**src/rtl/mmio_timer.sv**
```systemverilog
// mmio_timer: memory-mapped down-counting timer with prescaler, auto-reload
// and a level interrupt. Four word registers at BASE_ADDR..BASE_ADDR+3:
// CTRL (RW), LOAD (RW), COUNT (RO), STATUS (RW1C). Reads have one cycle of
// latency, matching the RAM they share the CPU read mux with.
module mmio_timer #(
   parameter logic [15:0] BASE_ADDR = 16'hFF00
) (
   input  logic        CLK,
   input  logic        RST,
   input  logic [15:0] ADDR,
   input  logic [15:0] DATA_I,
   input  logic        RD,
   input  logic        WR,
   output logic [15:0] DATA_O,
   output logic        SEL,
   output logic        IRQ
);

   typedef enum logic [1:0] {IDLE, RUN, DONE} state_t;

   // CTRL implemented bits: PRE[15:8], IE[2], AR[1], EN[0]
   localparam logic [15:0] CTRL_MASK = 16'hFF07;

   state_t      state_q, state_d;
   logic [15:0] ctrl_q, ctrl_d;
   logic [15:0] load_q, load_d;
   logic [15:0] count_q, count_d;
   logic [7:0]  pre_cnt_q, pre_cnt_d;
   logic        exp_q, exp_d;
   logic [15:0] data_o_q, data_o_d;
   logic        sel_q, sel_d;

   // 17-bit subtraction so addresses below BASE_ADDR cannot alias into the window
   logic [16:0] addr_diff;
   logic        hit;
   logic [1:0]  reg_idx;
   logic        wr_ctrl, wr_load, wr_stat, rd_hit;
   logic [15:0] rdata;

   assign addr_diff = {1'b0, ADDR} - {1'b0, BASE_ADDR};
   assign hit       = (addr_diff[16:2] == 15'd0);
   assign reg_idx   = addr_diff[1:0];
   assign wr_ctrl   = WR && hit && (reg_idx == 2'd0);
   assign wr_load   = WR && hit && (reg_idx == 2'd1);
   assign wr_stat   = WR && hit && (reg_idx == 2'd3);
   // a simultaneous write suppresses the read
   assign rd_hit    = RD && !WR && hit;

   // Read mux: samples register contents before this edge's updates
   always_comb begin
      rdata = 16'h0000;
      case (reg_idx)
         2'd0:    rdata = ctrl_q;
         2'd1:    rdata = load_q;
         2'd2:    rdata = count_q;
         default: rdata = {15'd0, exp_q};
      endcase
   end

   // Next-state: register writes, timer FSM, prescaler and expiry
   always_comb begin
      state_d   = state_q;
      ctrl_d    = ctrl_q;
      load_d    = load_q;
      count_d   = count_q;
      pre_cnt_d = pre_cnt_q;
      exp_d     = exp_q;
      sel_d     = rd_hit;
      data_o_d  = rd_hit ? rdata : 16'h0000;

      if (wr_load) load_d = DATA_I;
      if (wr_ctrl) ctrl_d = DATA_I & CTRL_MASK;
      // expiry below is assigned later so it wins over a same-cycle clear
      if (wr_stat && DATA_I[0]) exp_d = 1'b0;

      case (state_q)
         IDLE, DONE: begin
            if (wr_ctrl && DATA_I[0]) begin
               state_d   = RUN;
               count_d   = load_q;
               pre_cnt_d = 8'd0;
            end
         end
         RUN: begin
            if (wr_ctrl && !DATA_I[0]) begin
               // stop takes priority over a coincident tick; COUNT holds
               state_d = IDLE;
            end else if (pre_cnt_q == ctrl_q[15:8]) begin
               pre_cnt_d = 8'd0;
               if (count_q != 16'd0) begin
                  count_d = count_q - 16'd1;
               end else begin
                  exp_d = 1'b1;
                  if (ctrl_q[1]) begin
                     count_d = load_q;
                  end else begin
                     state_d   = DONE;
                     ctrl_d[0] = 1'b0;
                  end
               end
            end else begin
               pre_cnt_d = pre_cnt_q + 8'd1;
            end
         end
         default: state_d = IDLE;
      endcase
   end

   // State register with synchronous reset overriding any bus activity
   always_ff @(posedge CLK) begin
      if (RST) begin
         state_q   <= IDLE;
         ctrl_q    <= 16'h0000;
         load_q    <= 16'h0000;
         count_q   <= 16'h0000;
         pre_cnt_q <= 8'd0;
         exp_q     <= 1'b0;
         data_o_q  <= 16'h0000;
         sel_q     <= 1'b0;
      end else begin
         state_q   <= state_d;
         ctrl_q    <= ctrl_d;
         load_q    <= load_d;
         count_q   <= count_d;
         pre_cnt_q <= pre_cnt_d;
         exp_q     <= exp_d;
         data_o_q  <= data_o_d;
         sel_q     <= sel_d;
      end
   end

   assign DATA_O = data_o_q;
   assign SEL    = sel_q;
   assign IRQ    = exp_q & ctrl_q[2];

endmodule

```
**config.mk**
```make
export PLATFORM = ihp-sg13g2
export DESIGN_NAME = mmio_timer
export DESIGN_NICKNAME = d
export VERILOG_FILES = /design/src/rtl/mmio_timer.sv
export SDC_FILE = /design/constraint.sdc
export NUM_CORES = 1
export LEC_CHECK = 0
export BUFFER_PORTS_ARGS = -buffer_cell sg13g2_buf_2
export CORE_AREA = 20 20 166 169
export DETAILED_ROUTE_END_ITERATION = 16
export DIE_AREA = 0 0 186 189
export PLACE_DENSITY = 0.53
export REMOVE_ABC_BUFFERS = 1
export SETUP_SLACK_MARGIN = 0.3
export SLEW_MARGIN = 0
export SYNTH_ARGS = -nofsm -noshare
export SYNTH_HDL_FRONTEND = slang
export SYNTH_SLANG_ARGS = --single-unit
```
**constraint.sdc**
```tcl
create_clock -name CLK -period 1.85 [get_ports CLK]
set_input_delay 0.37 -clock CLK [delete_from_list [all_inputs] [get_ports CLK]]
set_output_delay 0.37 -clock CLK [all_outputs]
set_load 0.005 [all_outputs]
```
==> impl_metrics.json, run 1 <==
{
  "cts_tree": "done",
  "path_cells": "or4_1 > or4_1 > buf_1 > nor3_2 > mux2_1 > nand4_1 > o21ai_1",
  "place_ws_ps": 40.2,
  "period_share_pct": 80.8,
  "grtUsageTotal_pct": 6.39,
  "fin_crit_ps": 1490,
  "ys_ff_latch": 71,
  "syn2layout_area_growth_pct": 25.3,
  "htree_levels": 4,
  "pwr-share-comb_pct": 2.3,
  "fin_nets": 649,
  "final_core_util_pct": 43.8,
  "maxSlewViolCount": 0,
  "p_per_area_nw_per_um2": 440,
  "synth_cell_types": 35,
  "detail_route.wirelength_um": 16000,
  "diodes": 0,
  "clkPwrFrac_pct": 46.0,
  "hold_violations": 0,
  "taps": 0,
  "dp.cells": 582,
  "synth_seq_area_share_pct": 47.6,
  "startpoint_type": "register",
  "drv_fanout": 1,
  "cts_made_buffers": 17,
  "vias_per_cell": 5.71,
  "violations": "fanout limit",
  "drive_gt1_share_pct": 16.3,
  "syn-cell-area_um2": 7300,
  "hpwlAfterDp_um": 12500,
  "die_area_um2": 35200,
  "final_cell_mix": "77 x nand2_1, 71 x tiehi, 70 x dfrbpq_1, 65 x buf_2, 39 x buf_1",
  "path_max_fanout": 5,
  "syn_area_per_cell_um2": 16.1,
  "grt_max_degree": 17,
  "route.detailed.drc": 0,
  "cap_violations": 0,
  "stdcell_count": 620,
  "drt_iter0_drc": 141,
  "max_stage_delay_ps": 270,
  "endpoint_kind": "register",
  "slew-limit-headroom_pct": 86.2,
  "gr-total-overflow": 0,
  "tns_ps": 0,
  "critical_path_arrival_ps": 1660,
  "final_common_cell": "nand2_1",
  "seq_power_share_pct": 51.7,
  "clockBufferDepth": 2,
  "setup_ws_ps": 355,
  "cts.sinks": 71,
  "die_h_um": 189,
  "start_util_pct": 35.0,
  "synthesis.yosys.warnings": 1,
  "rsz0062_at_grt": "true",
  "crit_path_top_delay_cell": "or4_1",
  "antenna_found_initial": 0,
  "drtPass1Iterations": 4,
  "ioPinCount": 54,
  "coreArea_um2": 20900,
  "cts_root_buffer": "buf_8",
  "peakVddDrop_mv": 8.84,
  "design_area_um2": 9150,
  "status": "complete, but fails checks",
  "worst_slew_pin_slew_ps": 345,
  "finalWeightedCongestion": 0.533,
  "clk_pin_slew_worst_paths_ps": 30,
  "required_ps": 2010,
  "clock_latency_ps": 300,
  "ctsHoldBuffers": 0,
  "switching_share_pct": 15.0,
  "switching_power_uw": 604,
  "crit_top_cell": "or4_1",
  "core.rowCount": 38,
  "die_w_um": 186,
  "synth_flop_cell": "dfrbpq_1",
  "num_vias": 3541,
  "placed_cell_area_um2": 8210,
  "finalSetupViolCount": 0,
  "wl_per_cell_um": 25.9,
  "setup.worst_path.class": "register to register",
  "hold_class": "input port to register",
  "fmax_mhz": 669,
  "p_int_mw": 3.42,
  "grt_pass1_wl_um": 25100,
  "synth_cells": 454,
  "finClkSkew_ps": 10.3,
  "p_leak_nw": 774,
  "grt_pass1_vias": 3652,
  "ant_nets": 0,
  "portBuffers": 53
}
## routing by layer
layer	vias up	routed length, um	GRT usage, %
Metal1	1895	-	-
Metal2	1587	8700	15.7
Metal3	57	7080	10.4
Metal4	2	249	0
Metal5	-	6	0
## kinds of logic after synthesis
group	after synthesis	share of synthesized area, %
DFF	71	47.6
and+or+nand+nor	215	26.3
muxes	21	5.49
buffers and inverters	46	6.14
xor gates and xnor gates	10	1.99
other	1	0.0994
AOI/OAI and AO/OA	90	12.4
## synth_stat cells (7+ instances only)
cell       n  area (um2)
a22oi_1   17         184
nand2_1   78         566
dfrbpq_1  71        3480
inv_1     10        54.4
nand3_1   11        99.8
buf_1     19         138
or3_1      7        88.9
a21oi_1   33         299
nor2_1    36         261
xor2_1     8         116
nor3_1    17         154
buf_4      8         116
o21ai_1   28         254
nor2b_1   12         109
nand4_1   18         196
a21oi_2    7         102
mux2_1    20         363
## path summary, 6_finish.rpt
kind / startpoint / to / slack, ps / depth (start not counted)
max: count_q[1] / count_q[13] / 360 / 7
min: DATA_I[6] / load_q[6] / 240 / 3
max reg2reg: count_q[1] / count_q[13] / 360 / 7
min reg2reg: count_q[6] / count_q[6] / 310 / 2
## cell type report
class / instances / area, um2
timing repair buffer: 106 / 911
multi-input combinational: 336 / 3390
clock buffer: 17 / 749
sequential: 71 / 3480
inverter: 10 / 54.4
fill: 1298 / 11700
tie: 71 / 515
clock inverter: 9 / 49.0
## power by group through the flow
| stage | Sequential, mW | Clock (mW) | Combinational (mW) |
|---|---|---|---|
| 4_1_cts | 2.08 | 1.89 | 0.0906 |
| 3_3_place_gp | 2.10 | 0 | 0.0894 |
| 2_1_floorplan | 2.10 | 0 | 0.0363 |
| 5_1_grt | 2.08 | 1.95 | 0.104 |
| 6_report | 2.08 | 1.85 | 0.0926 |
| 3_5_place_dp | 2.10 | 0 | 0.0905 |
## per-stage QoR
step	power, mW	hold slack [ps]
floorplan	2.13	274
global placement	2.19	299
detailed placement	2.19	301
CTS	4.06	228
global route	4.13	220
finish	4.02	244
## critical path, delay by kind of cell, from the launching register on
kind	cells	cell delay, ps
buffers and inverters	1	110
AND/OR/NAND/NOR	4	830
multiplexers	1	140
flip-flops	1	220
AO/OA/AOI/OAI	1	70
## flip-flops by register name (all words and copies together) (netlist names)
register / flops
ctrl_q: 11
state_q: 2
exp_q: 1
count_q: 16
DATA_O: 16
SEL: 1
pre_cnt_q: 8
load_q: 16
## repair_timing
action | in CTS | in global routing
pin swaps | 2 | 9
setup buffers | 3 | 9
endpoints found under the setup margin | 15 | 38
gates cloned | 0 | 0
resized for setup | 3 | 10
No activity file was read; power rests on OpenSTA's default activity.
==> inputs of run 2 (changes only) <==
- clock period: 1.85 -> 1.52 ns (I/O delays scaled with it)
==> impl_metrics.json, run 2 (synthesis gave the netlist of run 1 again) <==
{
  "peakVddDrop_mv": 8.36,
  "maxSlewViolCount": 0,
  "clock_latency_ps": 300,
  "slew-limit-headroom_pct": 88.6,
  "start_util_pct": 35.0,
  "fin_crit_ps": 1420,
  "worstHoldPathCells": 3,
  "ant_nets": 0,
  "reg2regPathDepth": 8,
  "hp-start": "DATA_I[6]",
  "seq_power_share_pct": 51.5,
  "route.detailed.drc": 0,
  "cts.sinks": 71,
  "final_cell_mix": "71 x tiehi, 65 x buf_2, 60 x nand2_1, 57 x dfrbpq_1, 53 x buf_1",
  "die_h_um": 189,
  "gr-total-overflow": 0,
  "design_area_um2": 10000,
  "wl_per_cell_um": 25.6,
  "finalSetupViolCount": 0,
  "r2r_end": "count_q[9]",
  "path_max_fanout": 5,
  "hold_end": "load_q[6]",
  "portBuffers": 53,
  "endpoint_kind": "register",
  "hpwlAfterDp_um": 12800,
  "status": "complete, but fails checks",
  "finClkSkew_ps": 5.41,
  "clk_pin_slew_worst_paths_ps": 30,
  "coreArea_um2": 20900,
  "required_ps": 1690,
  "worst_slew_pin_slew_ps": 285,
  "p_per_area_nw_per_um2": 491,
  "die_area_um2": 35200,
  "setup_ws_ps": 97.0,
  "taps": 0,
  "grt_pass1_wl_um": 25700,
  "core.rowCount": 38,
  "final_common_cell": "tiehi",
  "pwr-share-comb_pct": 2.6,
  "fmax_mhz": 703,
  "detail_route.wirelength_um": 16700,
  "ctsHoldBuffers": 0,
  "period_share_pct": 93.6,
  "finalWeightedCongestion": 0.534,
  "ioPinCount": 54,
  "stdcell_count": 655,
  "startpoint_type": "register",
  "switching_power_uw": 745,
  "grtUsageTotal_pct": 6.52,
  "switching_share_pct": 15.1,
  "die_w_um": 186,
  "reg2reg_slack_ps": 100,
  "syn2layout_area_growth_pct": 37.2,
  "drtPass1Iterations": 4,
  "vias_per_cell": 5.50,
  "grt_pass1_vias": 3682,
  "clockBufferDepth": 2,
  "htree_levels": 4,
  "final_core_util_pct": 48.0,
  "violations": "fanout limit",
  "rr_startpoint": "count_q[7]",
  "setup.worst_path.class": "register to register",
  "drv_fanout": 1,
  "cts_tree": "done",
  "cts_root_buffer": "buf_8",
  "p_leak_nw": 732,
  "antenna_found_initial": 0,
  "fin_nets": 684,
  "cts_made_buffers": 17,
  "clkPwrFrac_pct": 45.9,
  "dp.cells": 606,
  "place_ws_ps": -81.3,
  "diodes": 0,
  "grt_max_degree": 17,
  "drt_iter0_drc": 158,
  "hold_class": "input port to register",
  "cap_violations": 0,
  "critical_path_arrival_ps": 1590,
  "rsz0062_at_grt": "true",
  "drive_gt1_share_pct": 28.1,
  "num_vias": 3602,
  "hold_violations": 0,
  "placed_cell_area_um2": 8500,
  "p_int_mw": 4.17
}
-- run 2: power groups by stage --
stage | clock [mW] | sequential, mW | combinational (mW)
final | 2.26 | 2.53 | 0.128
after global routing | 2.38 | 2.53 | 0.142
after CTS | 2.30 | 2.53 | 0.117
after detailed placement | 0 | 2.55 | 0.116
after global placement | 0 | 2.55 | 0.114
after floorplan | 0 | 2.55 | 0.0442
-- run 2: critical path: stages, from the launching register on --
cell	delay [ps]
dfrbpq_2	180
or4_1	250
buf_1	100
nor4_2	150
a21oi_2	160
buf_4	130
mux2_1	140
nand4_1	130
o21ai_1	60
-- run 2: layer usage --
layer,global-route usage (%),routed length [um],part of all wire [%]
Metal5,0,0,0
Metal2,16.6,9390,56
Metal4,0,356,2.1
Metal3,10.1,7000,42
-- run 2: repair_timing --
item / 4_1_cts / 5_1_grt
pin swaps: 34 / 37
gates cloned: 0 / 0
resized for setup: 33 / 69
setup endpoints to repair: 32 / 52
setup buffers: 11 / 12
endpoints found under the hold margin: 0 / 0
-- run 2: worst max-delay path by stage --
stage / from / to / slack (ps) / depth (start not counted)
after global placement: ADDR[12] / count_q[12] / -40 / 9
after detailed placement: ADDR[12] / count_q[9] / -80 / 9
after global routing: count_q[7] / count_q[12] / 20 / 8
after CTS: count_q[7] / count_q[14] / 110 / 7
after floorplan: ADDR[6] / pre_cnt_q[0] / -350 / 6
final: count_q[7] / count_q[9] / 100 / 8
-- run 2: cell type report --
cell class              count  area [um2]
fillers                  1284       10900
multi-input cells         336        3650
flip-flops and latches     71        3500
repair buffers            141        1500
clock buffers              17         749
tie cells                  71         515
inverters                  10        54.4
clock inverters             9        49.0
-- run 2: metrics by stage --
stage | hold WS, ps | TNS, ps | power, mW
after global routing | 155 | 0 | 5.05
after global placement | 300 | -479 | 2.67
final | 184 | 0 | 4.92
after detailed placement | 306 | -782 | 2.67
after floorplan | 274 | -5710 | 2.60
after CTS | 163 | 0 | 4.95
